<file path="src/rtl/mdu_pkg.sv">
// Shared encodings and constants for the iterative multiply/divide unit.
package mdu_pkg;

  localparam int WIDTH = 32;
  localparam int ITER  = WIDTH;
  localparam logic [WIDTH-1:0] DIV0_QUOT = 32'hFFFF_FFFF;

  typedef enum logic [2:0] {
    MDU_MULT  = 3'b000,
    MDU_MULTU = 3'b001,
    MDU_DIV   = 3'b010,
    MDU_DIVU  = 3'b011,
    MDU_MTHI  = 3'b100,
    MDU_MTLO  = 3'b101
  } mdu_op_e;

  typedef enum logic [1:0] {
    ST_IDLE = 2'd0,
    ST_CALC = 2'd1,
    ST_FIX  = 2'd2
  } mdu_state_e;

  // Per-op control captured at start; the result signs are fixed up in FIX.
  typedef struct packed {
    logic is_div;
    logic neg_q;
    logic neg_r;
    logic div_zero;
  } mdu_ctl_t;

endpackage

</file>
<file path="src/rtl/mdu_sign_fix.sv">
// Conditional two's-complement negate; used both for abs-in and sign-fix-out.
module mdu_sign_fix #(
  parameter int W = 32
) (
  input  logic         neg,
  input  logic [W-1:0] val,
  output logic [W-1:0] res
);

  assign res = neg ? (~val + W'(1)) : val;

endmodule

</file>
<file path="src/rtl/mul_div_unit.sv">
// Radix-2 iterative MULT/MULTU/DIV/DIVU unit holding HI/LO, one bit per cycle
// on a shared 2*WIDTH accumulator and a single adder/subtractor.
module mul_div_unit
  import mdu_pkg::*;
#(
  parameter int WIDTH = mdu_pkg::WIDTH,
  parameter int CNT_W = 6
) (
  input  logic             clk,
  input  logic             rst_n,
  input  logic             start,
  input  logic [2:0]       op,
  input  logic [WIDTH-1:0] a,
  input  logic [WIDTH-1:0] b,
  input  logic             flush,
  output logic             busy,
  output logic             done,
  output logic             div_zero,
  output logic [WIDTH-1:0] hi,
  output logic [WIDTH-1:0] lo
);

  localparam logic [CNT_W-1:0] LAST = CNT_W'(WIDTH - 1);

  mdu_state_e         state_q, state_d;
  logic [CNT_W-1:0]   cnt_q, cnt_d;
  logic [2*WIDTH-1:0] acc_q, acc_d;
  logic [WIDTH-1:0]   mcand_q, mcand_d;
  mdu_ctl_t           ctl_q, ctl_d;
  logic [WIDTH-1:0]   hi_q, hi_d, lo_q, lo_d;
  logic               done_q, done_d, dz_q, dz_d;

  logic               signed_op, is_div_op;
  logic [WIDTH-1:0]   abs_a, abs_b;
  logic [2*WIDTH-1:0] prod_fix;
  logic [WIDTH-1:0]   quot_fix, rem_fix;

  assign signed_op = (op == MDU_MULT) || (op == MDU_DIV);
  assign is_div_op = (op == MDU_DIV) || (op == MDU_DIVU);

  mdu_sign_fix #(.W(WIDTH)) u_abs_a (.neg(signed_op & a[WIDTH-1]), .val(a), .res(abs_a));
  mdu_sign_fix #(.W(WIDTH)) u_abs_b (.neg(signed_op & b[WIDTH-1]), .val(b), .res(abs_b));

  mdu_sign_fix #(.W(2*WIDTH)) u_fix_prod (.neg(ctl_q.neg_q), .val(acc_q), .res(prod_fix));
  mdu_sign_fix #(.W(WIDTH)) u_fix_quot (.neg(ctl_q.neg_q), .val(acc_q[WIDTH-1:0]), .res(quot_fix));
  mdu_sign_fix #(.W(WIDTH)) u_fix_rem (.neg(ctl_q.neg_r), .val(acc_q[2*WIDTH-1:WIDTH]), .res(rem_fix));

  // Shared adder: mul adds the multiplicand into the upper half when the
  // current multiplier bit is set; div subtracts the divisor from the
  // left-shifted partial remainder (W+2 bits so the borrow is the sign bit).
  logic [WIDTH:0]     rem;
  logic [WIDTH+1:0]   add_x, add_y, sum;
  logic               ge;
  logic [2*WIDTH-1:0] acc_step;

  always_comb begin
    rem = acc_q[2*WIDTH-1:WIDTH-1];
    if (ctl_q.is_div) begin
      add_x = {1'b0, rem};
      add_y = ~{2'b00, mcand_q};
    end else begin
      add_x = {2'b00, acc_q[2*WIDTH-1:WIDTH]};
      add_y = {2'b00, (acc_q[0] ? mcand_q : '0)};
    end
    sum = add_x + add_y + (WIDTH+2)'(ctl_q.is_div);
    ge  = ~sum[WIDTH+1];
    if (ctl_q.is_div)
      acc_step = {(ge ? sum[WIDTH-1:0] : rem[WIDTH-1:0]), acc_q[WIDTH-2:0], ge};
    else
      acc_step = {sum[WIDTH:0], acc_q[WIDTH-1:1]};
  end

  always_comb begin
    state_d = state_q;
    cnt_d   = cnt_q;
    acc_d   = acc_q;
    mcand_d = mcand_q;
    ctl_d   = ctl_q;
    hi_d    = hi_q;
    lo_d    = lo_q;
    done_d  = 1'b0;
    dz_d    = 1'b0;
    unique case (state_q)
      ST_IDLE: begin
        if (start && !flush) begin
          if (op == MDU_MTHI) begin
            hi_d = a;
          end else if (op == MDU_MTLO) begin
            lo_d = a;
          end else if (!op[2]) begin
            // Divide: dividend shifts out of the low half, divisor stays put.
            // Multiply: multiplier sits in the low half, multiplicand stays put.
            acc_d          = {{WIDTH{1'b0}}, (is_div_op ? abs_a : abs_b)};
            mcand_d        = is_div_op ? abs_b : abs_a;
            ctl_d.is_div   = is_div_op;
            ctl_d.neg_q    = signed_op & (a[WIDTH-1] ^ b[WIDTH-1]);
            ctl_d.neg_r    = signed_op & a[WIDTH-1];
            ctl_d.div_zero = is_div_op & (b == '0);
            cnt_d          = '0;
            state_d        = ST_CALC;
          end
        end
      end
      ST_CALC: begin
        if (flush) begin
          state_d = ST_IDLE;
          cnt_d   = '0;
        end else begin
          acc_d = acc_step;
          if (cnt_q == LAST) begin
            cnt_d   = '0;
            state_d = ST_FIX;
          end else begin
            cnt_d = cnt_q + CNT_W'(1);
          end
        end
      end
      ST_FIX: begin
        state_d = ST_IDLE;
        if (!flush) begin
          done_d = 1'b1;
          dz_d   = ctl_q.div_zero;
          if (ctl_q.is_div) begin
            hi_d = rem_fix;
            lo_d = ctl_q.div_zero ? WIDTH'(DIV0_QUOT) : quot_fix;
          end else begin
            hi_d = prod_fix[2*WIDTH-1:WIDTH];
            lo_d = prod_fix[WIDTH-1:0];
          end
        end
      end
      default: begin
        state_d = ST_IDLE;
        cnt_d   = '0;
      end
    endcase
  end

  always_ff @(posedge clk or negedge rst_n) begin
    if (!rst_n) begin
      state_q <= ST_IDLE;
      cnt_q   <= '0;
      acc_q   <= '0;
      mcand_q <= '0;
      ctl_q   <= '0;
      hi_q    <= '0;
      lo_q    <= '0;
      done_q  <= 1'b0;
      dz_q    <= 1'b0;
    end else begin
      state_q <= state_d;
      cnt_q   <= cnt_d;
      acc_q   <= acc_d;
      mcand_q <= mcand_d;
      ctl_q   <= ctl_d;
      hi_q    <= hi_d;
      lo_q    <= lo_d;
      done_q  <= done_d;
      dz_q    <= dz_d;
    end
  end

  assign busy     = (state_q != ST_IDLE);
  assign done     = done_q;
  assign div_zero = dz_q;
  assign hi       = hi_q;
  assign lo       = lo_q;

endmodule

</file>
<file path="config.mk">
export PLATFORM = asap7
export DESIGN_NAME = mul_div_unit
export DESIGN_NICKNAME = d
export VERILOG_FILES = /design/src/rtl/mdu_pkg.sv /design/src/rtl/mdu_sign_fix.sv /design/src/rtl/mul_div_unit.sv
export SDC_FILE = /design/constraint.sdc
export NUM_CORES = 1
export LEC_CHECK = 0
export ABC_CLOCK_PERIOD_IN_PS = 550
export BUFFER_PORTS_ARGS = -buffer_cell BUFx2_ASAP7_75t_R
export CAP_MARGIN = 15
export CORE_MARGIN = 1
export CORE_UTILIZATION = 57
export CORNER = BC
export CTS_CLUSTER_DIAMETER = 5
export CTS_CLUSTER_SIZE = 30
export DETAILED_ROUTE_END_ITERATION = 12
export PLACE_DENSITY_LB_ADDON = 0.08
export SETUP_SLACK_MARGIN = 30.0
export SYNTH_ARGS = -nofsm -noshare
export SYNTH_HDL_FRONTEND = slang
export SYNTH_HIERARCHICAL = 1
export SYNTH_MINIMUM_KEEP_SIZE = 0
export SYNTH_SLANG_ARGS = --single-unit
</file>
<file path="constraint.sdc">
# times in ps, capacitances in fF
create_clock -name clk -period 550 [get_ports clk]
set_clock_uncertainty 15 [all_clocks]
set_input_delay 82.5 -clock clk [delete_from_list [all_inputs] [get_ports clk]]
set_output_delay 82.5 -clock clk [all_outputs]
set_load 2 [all_outputs]
</file>
Word level (Yosys, flattened, before mapping)
Cells that the tools add are included.
{"block": "word_totals", "out_inout_bits": 67, "inputBits": 71, "register_bits": 174, "elab_cells": 116}
{"block": "classes", "addsub": 8, "n_bitwise": 16, "n_mux": 48, "n_eq_ne": 16, "n_reduce_logical": 16}
{"op": "32-bit 2-to-1 mux", "count": 18}
{"op": "64-bit 2-to-1 mux", "count": 7}
{"op": "32-bit by 1-bit adder with 32-bit output, second input constant", "count": 4}
{"op": "32-bit NOT", "count": 4}
{"op": "32-bit case mux with 2 select lines", "count": 2}
{"op": "64-bit case mux with 2 select lines", "count": 1}
{"op": "64-bit by 1-bit adder with 64-bit output, second input constant", "count": 1}
{"op": "64-bit NOT", "count": 1}
{"op": "6-bit 2-to-1 mux", "count": 6}
{"op": "34-bit by 1-bit adder with 34-bit output", "count": 1}
{"op": "34-bit adder", "count": 1}
{"op": "34-bit 2-to-1 mux", "count": 1}
{"op": "32-bit NOT with 34-bit output", "count": 1}
{"op": "33-bit 2-to-1 mux", "count": 1}
{"op": "32-bit logical NOT", "count": 1}
{"op": "5-bit AND reduction", "count": 4}
{"op": "6-bit case mux with 3 select lines", "count": 1}
{"op": "2-bit != test, second input constant", "count": 8}
{"op": "2-bit 2-to-1 mux", "count": 6}
{"op": "6-bit by 1-bit adder with 6-bit output, second input constant", "count": 1}
{"op": "3-bit by 2-bit equality test with 1-bit output, second input constant", "count": 2}
{"op": "3-bit equality test, second input constant", "count": 2}
{"op": "6-bit by 5-bit equality test with 1-bit output, second input constant", "count": 1}
{"op": "6-bit AND reduction", "count": 1}
{"op": "15 further kinds", "count": 28}

Depth between registers and ports, before layout
Gate-level depths: netlist of the first run.
{"block": "logic_depth", "word_depth": 10, "mapped_depth": 24, "depth_no_buf": 16}

Hierarchy
Netlist of the first run, hierarchy kept.
{"module": "mul_div_unit", "area_per_inst_um2": 234.359, "instances": 1, "cells_per_inst": 1896, "seq_area_each_um2": 65.960}
{"module": "mdu_sign_fix at u_abs_a ...", "area_per_inst_um2": 13.312, "instances": 4, "cells_per_inst": 108, "seq_area_each_um2": 0.000}
{"module": "mdu_sign_fix at u_fix_prod", "area_per_inst_um2": 28.169, "instances": 1, "cells_per_inst": 242, "seq_area_each_um2": 0.000}

Worst setup path after synthesis of the first run
OpenSTA, ideal clock, no wires.
{"block": "synth_timing", "path_kind": "register -> register", "from": "register ctl_q[3] (netlist name)", "to": "register acc_q[34]", "setup_time_ps": 14.7, "t_required_ps": 520.3, "arrival_time_ps": 523.2, "path_slack_ps": -2.9, "n_path_buf": 10, "stages_incl_launch_ff": 25, "synth_period_minus_slack_ps": 552.9, "path_cell_list": "DFFASRHQNx1 -> BUFx12f -> BUFx4f -> BUFx4f -> BUFx3 -> BUFx3 -> BUFx2 -> BUFx2 -> BUFx2 -> NAND2x1 -> OA21x2 -> FAx1 -> INVx1 -> OA21x2 -> AOI221x1 -> AOI221x1 -> AO21x1 -> AO32x1 -> OA21x2 -> OA21x2 -> BUFx6f -> BUFx6f -> AO221x1 -> AOI21x1 -> AO21x2"}
{"block": "synth_between", "elab_chain_cells": 7, "word_cells_on_any_way": 8, "cone_classes": "add/sub: 2; mux: 6"}
{"element": "start, declared", "line_no": "mul_div_unit.sv:29", "text": "mdu_ctl_t ctl_q, ctl_d;"}
{"element": "start signal, assigned", "line_no": "mul_div_unit.sv:155", "text": "ctl_q <= ctl_d;"}
{"element": "33-bit 2-to-1 mux or 34-bit 2-to-1 mux (tied branches)", "line_no": "mul_div_unit.sv:58", "text": "if (ctl_q.is_div) begin"}
{"element": "34-bit adder", "line_no": "mul_div_unit.sv:65", "text": "sum = add_x + add_y + (WIDTH+2)'(ctl_q.is_div);"}
{"element": "34-bit by 1-bit adder with 34-bit output", "line_no": "mul_div_unit.sv:65"}
{"element": "32-bit 2-to-1 mux", "line_no": "mul_div_unit.sv:68", "text": "acc_step = {(ge ? sum[WIDTH-1:0] : rem[WIDTH-1:0]), acc_q[WIDTH-2:0], ge};"}
{"element": "64-bit 2-to-1 mux *", "line_no": "mul_div_unit.sv:67", "text": "if (ctl_q.is_div)"}
{"element": "64-bit 2-to-1 mux *", "line_no": "mul_div_unit.sv:105", "text": "if (flush) begin"}
{"element": "64-bit case mux with 2 select lines *", "line_no": "mul_div_unit.sv:83", "text": "unique case (state_q)"}
{"element": "end signal, assigned", "line_no": "mul_div_unit.sv:143", "text": "acc_q <= '0;"}
{"element": "end signal, assigned", "line_no": "mul_div_unit.sv:153", "text": "acc_q <= acc_d;"}
{"element": "end, declared", "line_no": "mul_div_unit.sv:27", "text": "logic [2*WIDTH-1:0] acc_q, acc_d;"}
Every way passes the cells marked *; elsewhere a longest branch is shown, timed or not. The select of a mux whose other input is x is not followed.
A chain may end at the register's enable or synchronous reset.

Final worst setup path of the first run
{"block": "layout_timing", "from": "register ctl_q[3] (netlist name)", "to": "register acc_q[44]"}
The elaborated chain is that of the path after synthesis.

==> impl_results.md, run 1 <==
* Share of flip-flops with an asynchronous set or reset at 100%
* Clock Power Share at around 14%
* Max Clock Freq at ~1900 MHz
* Core Area at 545 sq um
* Period minus WS final at approximately 520 ps
* Crit path kind: reg2reg
* Cell mode on critical path: OA21x2
* Slew HR at less than 1%
* Sw frac at between 40% and 50%
* Routability cong. at approximately 0.61
* CTS sink count at roughly 170
* Layout cell share with drive strength beyond 1 at 38.2%
* Routed Antenna Nets at 0
* Hold buffer count at CTS at 0
* Worst r2r path cells at 15
* Critical-path cell list: BUFx6f > INVx3 > AO21x1 > FAx1 > INVx1 > OA21x2 > AOI221x1 > AOI221x1 > AO21x1 > AO32x1 > OA21x2 > OA21x2 > OR3x1 > OA211x2 > OAI22x1
* Hold Crit Class: in2reg
* Yosys warnings at 37
* Critical path required time at 583 ps
* Main synth FF type: DFFASRHQNx1
* Chip Height at approximately 26 um
* Status: finished, final reports clean
* Crit Path Max Fanout at 60
* Vias in the first global route at 22700
* Int Power at 2280 uW
* Register bit total from synthesis at ~170
* Delay-heaviest family, CP: compound AO/OA/AOI/OAI gates
* Grt ovf at 0
* Clock buffer depth at 2
* Element type at the critical path start: register
* Crit path buf inv count at 3
* Final period util at roughly 95%
* HPWL reported at the end of detailed placement at ~6600 um
* IO Pins at between 100 and 150
* CTS root buf: BUFx8
* PortBufs at roughly 140
* RSZ-0062 raised after global routing: no
* DRC at 0
* Routed WL at just under 9000 um
* Post-cts gate resize count at 0
* Area Growth Syn to Fin at 5.78%
* Hold Crit Depth at 3
* Final setup vio count at 0
* Initial drt markers at slightly above 800
* First-pass GRT wire length at between 10000 and 15000 um
* Max cap viols at 0
* Clock slew at reported path FFs at approximately 12 ps
* Gr usage total at between 10% and 20%
* Die X at about 26 um
* Drt first pass iters at 6
* R2R setup slack at roughly 30 ps
* Worst path depth at 15
* PnR worst setup slack at between 20 and 30 ps
* Sequential area share after synthesis at a little over a fifth
* Cells after Synth at ~2600
* Critical path arrival at around 550 ps
* P_sw at 1830 uW
* Cts bufs inserted at 17
* Seq pwr share at around 20%
* Setup TNS at 0 ps
* Full die area at 652 sq um
* Cell Rows at 86
* Synth cell types at 55
* Worst path max stage delay at around 50 ps
* Final core occ at roughly 61%
* Final Hold Fails at 0
* Pre-CTS setup slack at between 50 and 60 ps
* Leakage at approximately 0.21 uW
* CTS tree: done
* Largest net degree at the start of global routing at just under 90
* Slew @ Worst Pin at approximately 320 ps
* Nature of the critical path endpoint: register
* Filler cells at ~3000
* Combinational group share of total power at between 60 and 70%
* Peak VDD IR at around 0.0038 V
* Post-DR wirelength/cell at between 3 and 4 um
* Starting Density at 57.9%
* Vias per cell at 8.98
* Via count at ~26000
* Avg Synthesized Cell Area at ~0.12 sq um
* Cell Area, Synth at ~320 sq um
* Htree depth at 4
* Nets at between 2000 and 3000
* Critical-path top delay cell: OA21x2
* Max Slew Vio Count at 0
* Setup bufs post-CTS at 0
* PD cells at 12300 nW/um^2
* Later-pin clock latency in the skew report at between 60 and 70 ps
* Ant diodes at 0
-- metal layers --
metal  vias to the layer above  wire length, um  share of wire (%)  GRT usage (%)
M1                        9333                -                  -              -
M2                       14600             2980                 34           36.4
M6                           0                4              0.045              0
M3                        2112             4360                 49           32.7
M5                           4              281                3.2           3.83
M4                         180             1200                 14           5.52
M7                           -                0                  0        0.00861
-- registers in the layout, summed over array words and instances, names as in the netlist --
name / flops
acc_q: 64
cnt_q: 6
ctl_q: 4
div_zero: 1
done: 1
hi: 32
lo: 32
mcand_q: 32
state_q: 2
-- Yosys cell counts (12+ instances only) --
cell type      n  area share [%]
OA211x2      124             4.6
OA31x2        34             2.4
MAJx2         28             1.2
OA21x2       176             5.7
OAI22x1       38             1.8
AO221x1       34             1.6
AO31x2        22             1.6
AND3x1        69             1.9
AOI211x1      12            0.66
XOR2x2       116             5.9
OR4x2         15            0.55
XOR2x1        22             1.2
AOI21x1       89             3.3
DFFASRHQNx1  174              21
OR3x4         13            0.54
OR5x1         39             1.4
AND2x2       129             3.6
OR3x1         82             2.3
XNOR2x2       84             4.3
BUFx6f        13            0.60
OR2x2         78             2.2
NOR2x1        58             1.6
INVx1        209             2.9
NAND2x1      234             6.5
OR4x1        115             3.7
AND4x1        16            0.52
OAI21x1       25            0.92
AO21x1       222             6.2
BUFx2        157             3.6
NAND3x1       33             1.7
AO32x1        36             1.3
-- cells by family after synthesis --
family,after synthesis,synth area share [%]
XOR/XNOR,224,11.5
other,1,0.0139
AO/OA/AOI/OAI,842,31.3
AND/OR/NAND/NOR,897,27.1
buffers and inverters,402,7.92
adder cells (fa/ha/maj),30,1.29
flip-flops,174,20.9
-- cells in the final DEF (no fill, tap or decap), drive strengths merged, types with 89 or more instances in the layout --
cell type,n
AND2,130
AOI21,89
TIEHI,174
NAND2,235
OR3,103
INV,218
BUF,184
OA211,124
XOR2,138
OR4,130
AO21,226
OA21,176
DFFASRHQN,174
-- tightest hold or removal path, delay by kind of cell --
| kind | cells | cell delay (ps) |
|---|---|---|
| buf+inv | 2 | 20 |
| simple gates | 1 | 14 |
-- worst paths after layout --
path / from / to
setup / recovery: ctl_q[3]$_DFFE_PN0P_ / acc_q[44]$_DFFE_PN0P_
hold / removal: flush / div_zero$_DFF_PN0_
setup reg to reg: ctl_q[3]$_DFFE_PN0P_ / acc_q[44]$_DFFE_PN0P_
hold reg to reg: lo[4]$_DFFE_PN0P_ / lo[4]$_DFFE_PN0P_
max in group asynchronous: rst_n / lo[27]$_DFFE_PN0P_
min in group asynchronous: rst_n / acc_q[51]$_DFFE_PN0P_
-- per-stage QoR --
step | total power, uW | instance area, sq um | std cells | hold slack, ps
2_1_floorplan | 3200 | 324 | 2743 | 23.0
3_3_place_gp | 3490 | 326 | 2889 | 24.2
3_5_place_dp | 3510 | 326 | 2889 | 24.5
4_1_cts | 4080 | 334 | 2921 | 16.9
5_1_grt | 4220 | 334 | 2921 | 21.5
6_report | 4110 | 334 | 2921 | 23.9
-- power groups by stage --
stage | sequential (uW) | clock, uW | combinational [uW]
after global routing | 815 | 581 | 2820
final | 807 | 562 | 2750
after floorplan | 713 | 0 | 2490
after detailed placement | 812 | 0 | 2700
after CTS | 803 | 567 | 2710
after global placement | 808 | 0 | 2680
-- cell type report --
class | instances | area (sq um) | area share (%)
clock inverter | 13 | 2.62 | 0.786
inverter | 211 | 9.29 | 2.78
tie | 174 | 7.61 | 2.28
sequential | 174 | 66.0 | 19.7
timing repair buffer | 165 | 12.9 | 3.87
clock buffer | 19 | 5.72 | 1.71
tap | 172 | 5.02 | 1.50
multi-input combinational | 1993 | 225 | 67.3
No activity file was read; power rests on OpenSTA's default activity.
==> inputs of run 2 (changes only) <==
Settings changed: CORE_UTILIZATION 57 to 45.
==> run 2 against run 1 <==
Clock power rose by 1%. Critical endpoint is now acc_q[49]$_DFFE_PN0P_. Register-to-register slack improved by 28 ps. Sequential power barely moved. Die area rose by 24%. Critical path depth fell by 2. Fmax rose by 5.7%. Via count fell by 0.16%. Global-route usage fell by 2.4 points. Power rose by 0.27%. First-iteration DRC count fell by 9.0%. Highest routed layer is now M7. Sequential share of layout area fell by 0.15 points.
==> impl_results.md, run 2 (synthesis gave the netlist of run 1 again) <==
* Status: finished, final reports clean
* Nature of the critical path endpoint: register
* Slew @ Worst Pin at between 200 and 250 ps
* HPWL reported at the end of detailed placement at 7000 um
* Length of routed wiring on M2 at 3540 um
* M3 routed WL at 4650 um
* CTS root buf: BUFx8
* P_sw at between 1500 and 2000 uW
* PortBufs at ~140
* Filler cells at 3822
* Vias in the first global route at approximately 22000
* Ant diodes at 0
* Clock buffer depth at 2
* Peak VDD IR at around 0.0049 V
* Routed WL at approximately 9400 um
* Crit path kind: reg2reg
* Critical path arrival at between 500 and 600 ps
* Seq pwr share at between 15 and 20%
* Final non-filler cell total at 2994
* First-pass GRT wire length at between 10000 and 15000 um
* IO Pins at around 140
* Sw frac at between 40% and 50%
* Area of the multi-input gates at 225 sq um
* PD cells at ~12000 nW/um^2
* Gr usage total at 13.6%
* Starting Density at 45.6%
* Hold Crit Class: in2reg
* Max cap viols at 0
* Placed cell count at a little under 3000
* Grt ovf at 0
* Period minus WS final at just under 500 ps
* Clock Power Share at about 14%
* Largest net degree at the start of global routing at 96
* Cts bufs inserted at 17
* Final core occ at between 40% and 50%
* Max FFs per register at 64
* Max Slew Vio Count at 0
* Element type at the critical path start: register
* Final period util at between 80% and 90%
* Register area at about 66 sq um
* Biggest register: acc_q
* Final Hold Fails at 0
* Leakage at around 0.21 uW
* Most common cell after layout, fill and taps aside: NAND2x1
* Nets at between 2000 and 3000
* Layout cell share with drive strength beyond 1 at a little under two fifths
* CTS tree: done
* Setup TNS at 0 ps
* Leading cell types in the layout, fill and taps excluded: 232 x NAND2x1, 222 x AO21x1, 208 x INVx1
* Cell Rows at slightly below 100
* Worst hold slack at approximately 23 ps
* Int Power at ~2300 uW
* Final setup vio count at 0
* Combinational group share of total power at between 60% and 70%
* Die X at around 28 um
* Final Cell Area at between 300 and 400 sq um
* Via count at ~26000
* Placed Area at 328 sq um
* Post-DR wirelength/cell at approximately 3.1 um
* CTS sink count at between 150 and 200
* Routability cong. at between 0.6 and 0.7
* Hold buffer count at CTS at 0
* Clock slew at reported path FFs at 12 ps
* DRC at 0
* Later-pin clock latency in the skew report at about 67 ps
* Area Growth Syn to Fin at 6.61%
* Full die area at ~800 sq um
* Critical path required time at ~580 ps
* Max Clock Freq at roughly 2000 MHz
* Routed Antenna Nets at 0
* Setup bufs post-CTS at 0
* Core Area at 693 sq um
* WL M4 at a little under 1000 um
* Slew HR at between 20% and 30%
* Drt first pass iters at 4
* Crit Path Max Fanout at roughly 80
* RSZ-0062 raised after global routing: no
* Post-cts gate resize count at 0
* Htree depth at 4
* Vias per cell at roughly 9
* Initial drt markers at about 760
* Chip Height at around 28 um
## run 2: cell count changes in the layout (fill, tap and decap cells not counted), sizes merged
cell,before,now
BUF,184,187
INV,218,216
CKINVDC,6,7
## run 2: area by class of cell
class	count	share of cell area (%)
clock buffers	20	1.73
clock inverters	12	0.827
inverters	211	2.76
multi-input cells	1993	66.8
flip-flops and latches	174	19.6
well taps	243	2.10
tie cells	174	2.26
repair buffers	167	3.93
## run 2: power by group through the flow
stage / Sequential, uW / Combinational [uW] / Clock (uW)
floorplan: 713 / 2490 / 0
global placement: 812 / 2710 / 0
detailed placement: 815 / 2720 / 0
CTS: 806 / 2720 / 575
global route: 818 / 2840 / 591
finish: 807 / 2750 / 569
## run 2: critical path, stage by stage, from the launching register on
cell         delay, ps
DFFASRHQNx1         75
BUFx6f              36
NAND2x1             36
OA211x2             25
AO221x1             26
AND2x2              19
AO21x1              21
OA211x2             23
OA21x2              18
OA21x2              48
BUFx3               33
OR2x2               18
AO22x1              15
AO21x1              14
## run 2: worst paths after layout
check | start | slack (ps) | cells past startpoint | to
min in group asynchronous | rst_n | 27 | 1 | acc_q[50]$_DFFE_PN0P_
setup reg to reg | ctl_q[3]$_DFFE_PN0P_ | 57 | 13 | acc_q[49]$_DFFE_PN0P_
hold reg to reg | lo[24]$_DFFE_PN0P_ | 24 | 1 | lo[24]$_DFFE_PN0P_
hold / removal | flush | 23 | 3 | div_zero$_DFF_PN0_
max in group asynchronous | rst_n | 359 | 2 | acc_q[19]$_DFFE_PN0P_
setup / recovery | ctl_q[3]$_DFFE_PN0P_ | 57 | 13 | acc_q[49]$_DFFE_PN0P_
## run 2: metrics by stage
step / setup WS [ps] / total power, uW
after global routing: 52.3 / 4240
after global placement: 73.8 / 3520
after detailed placement: 72.7 / 3530
final: 57.5 / 4130
after CTS: 72.6 / 4110
after floorplan: 31.5 / 3200
## run 2: per-layer routing
metal / track usage (%) / vias up / share of wire [%]
M1: - / 9337 / -
M2: 32.1 / 14900 / 38
M3: 28.1 / 1821 / 49
M4: 4.05 / 165 / 11
M5: 2.05 / 6 / 2.3
M6: 0.0308 / 2 / 0.043
M7: 0.0903 / - / 0.074
==> inputs of run 3 (changes only) <==
Settings changed: CORE_MARGIN 1 to 2.5, CTS_CLUSTER_DIAMETER 5 to 20.
==> run 3 against run 2 <==
Utilization increased by 0.13 points. Global-route usage fell by 2.5 points. Sequential share of layout area is essentially flat. Die area up 22%. Fmax decreased by 4.4%. Non-clock buffer count rose by 6. Register-to-register slack got worse by 23 ps. Combinational power is essentially flat. Design area barely moved. Hold slack got worse by 3.3 ps. Largest cell class unchanged.
==> impl_results.md, run 3 (synthesis gave the netlist of run 1 again) <==
* PD cells at ~12000 nW/um^2
* Cell Rows at 97
* Slew HR at between 10% and 20%
* Htree depth at 4
* Period minus WS final at slightly above 500 ps
* Chip Height at ~31 um
* Layout cell share with drive strength beyond 1 at 38.3%
* Via count at roughly 26000
* Vias in the first global route at about 23000
* Gr usage total at between 10% and 20%
* Drt first pass iters at 4
* Final setup vio count at 0
* CTS tree: done
* Status: finished, final reports clean
* Max FFs per register at 64
* Area Growth Syn to Fin at 6.68%
* CTS root buf: BUFx8
* Nature of the critical path endpoint: register
* Element type at the critical path start: register
* Largest net degree at the start of global routing at 75
* Clock slew at reported path FFs at ~11 ps
* Final Hold Fails at 0
* Leakage at 0.215 uW
* Routed Antenna Nets at 0
* Die X at approximately 31 um
* CTS sink count at 174
* Ant diodes at 0
* Routed WL at 9620 um
* Starting Density at between 40% and 50%
* Core Area at 692 sq um
* HPWL reported at the end of detailed placement at around 7300 um
* Setup TNS at 0 ps
* Routability cong. at approximately 0.61
* Nets at 2817
* Leading cell types in the layout, fill and taps excluded: 232 x NAND2x1, 222 x AO21x1, 208 x INVx1
* Most common cell after layout, fill and taps aside: NAND2x1
* Critical path arrival at about 550 ps
* Crit Path Max Fanout at approximately 70
* Biggest register: acc_q
* Area of the multi-input gates at ~220 sq um
* Hold Crit Class: in2reg
* Max cap viols at 0
* Cts bufs inserted at 17
* Crit path kind: reg2reg
* Peak VDD IR at 0.00476 V
* PortBufs at about 140
* Register area at between 60 and 70 sq um
* Vias per cell at 8.69
* DRC at 0
* Later-pin clock latency in the skew report at approximately 67 ps
* First-pass GRT wire length at 13800 um
* Max Slew Vio Count at 0
* Setup bufs post-CTS at 0
* Post-cts gate resize count at 0
* Worst hold slack at around 19 ps
* Grt ovf at 0
* Critical path required time at 582 ps
* Clock buffer depth at 2
* Filler cells at 3738
* Hold buffer count at CTS at 0
* RSZ-0062 raised after global routing: no
* Slew @ Worst Pin at 269 ps
* Final period util at about 94%
* Full die area at 992 sq um
* Max Clock Freq at a little under 2000 MHz
* Initial drt markers at around 710
* IO Pins at ~140
* Post-DR wirelength/cell at between 3 and 4 um
-- run 3: cell count changes in the layout (fill, tap and decap cells not counted) --
cell	change
BUFx3	+8
BUFx6f	-3
BUFx8	-3
BUFx2	+2
INVx5	+2
BUFx12	+1
BUFx12f	+1
CKINVDCx5p33	-1
CKINVDCx6p67	+1
CKINVDCx8	-1
INVx4	-1
-- run 3: power by group --
| group | internal [uW] | total [uW] | switching (uW) |
|---|---|---|---|
| clock | 317 | 563 | 247 |
| sequential | 611 | 805 | 195 |
| combinational | 1350 | 2750 | 1400 |
-- run 3: layer usage --
| layer | wire (um) | GRT usage (%) |
|---|---|---|
| M2 | 3570 | 25.1 |
| M3 | 4750 | 23.0 |
| M4 | 1030 | 3.57 |
| M5 | 275 | 2.32 |
| M6 | 1 | 0 |
| M7 | 0 | 0 |
-- run 3: area by class of cell --
cell class	instances	area share, %
Sequential cell	174	19.6
Clock inverter	12	0.775
Tap cell	243	2.10
Multi-Input combinational cell	1993	66.8
Inverter	211	2.76
Timing Repair Buffer	173	4.08
Tie cell	174	2.26
Clock buffer	20	1.69
-- run 3: final timing paths --
kind                                 startpoint               endpoint  slack, ps  cells past startpoint
min in group asynchronous                 rst_n  acc_q[52]$_DFFE_PN0P_         20                      1
setup / recovery           ctl_q[3]$_DFFE_PN0P_  acc_q[34]$_DFFE_PN0P_         35                     13
hold / removal                            flush     div_zero$_DFF_PN0_         19                      3
setup reg to reg           ctl_q[3]$_DFFE_PN0P_  acc_q[34]$_DFFE_PN0P_         35                     13
max in group asynchronous                 rst_n      hi[5]$_DFFE_PN0P_        366                      2
hold reg to reg              lo[22]$_DFFE_PN0P_     lo[22]$_DFFE_PN0P_         24                      1
-- run 3: worst max-delay path, stage by stage (launching register included) --
cell	delay (ps)
DFFASRHQNx1	47
BUFx6f	27
BUFx6f	26
AND2x4	52
AO221x1	31
OA31x2	24
AO21x1	23
AO32x1	34
OA21x2	22
OA21x2	35
BUFx3	35
AO221x1	28
AOI21x1	10
AO21x2	14
-- run 3: through the flow --
step           power, uW  cell area, sq um  worst slack (ps)  instances  util (%)
6_report            4120               337              35.0       3000      48.7
5_1_grt             4240               337              43.9       3000      48.7
4_1_cts             4100               337              74.9       3000      48.7
3_5_place_dp        3530               329              81.2       2968      47.5
3_3_place_gp        3520               328              84.7       2967      47.5
2_1_floorplan       3200               324              31.5       2743         -
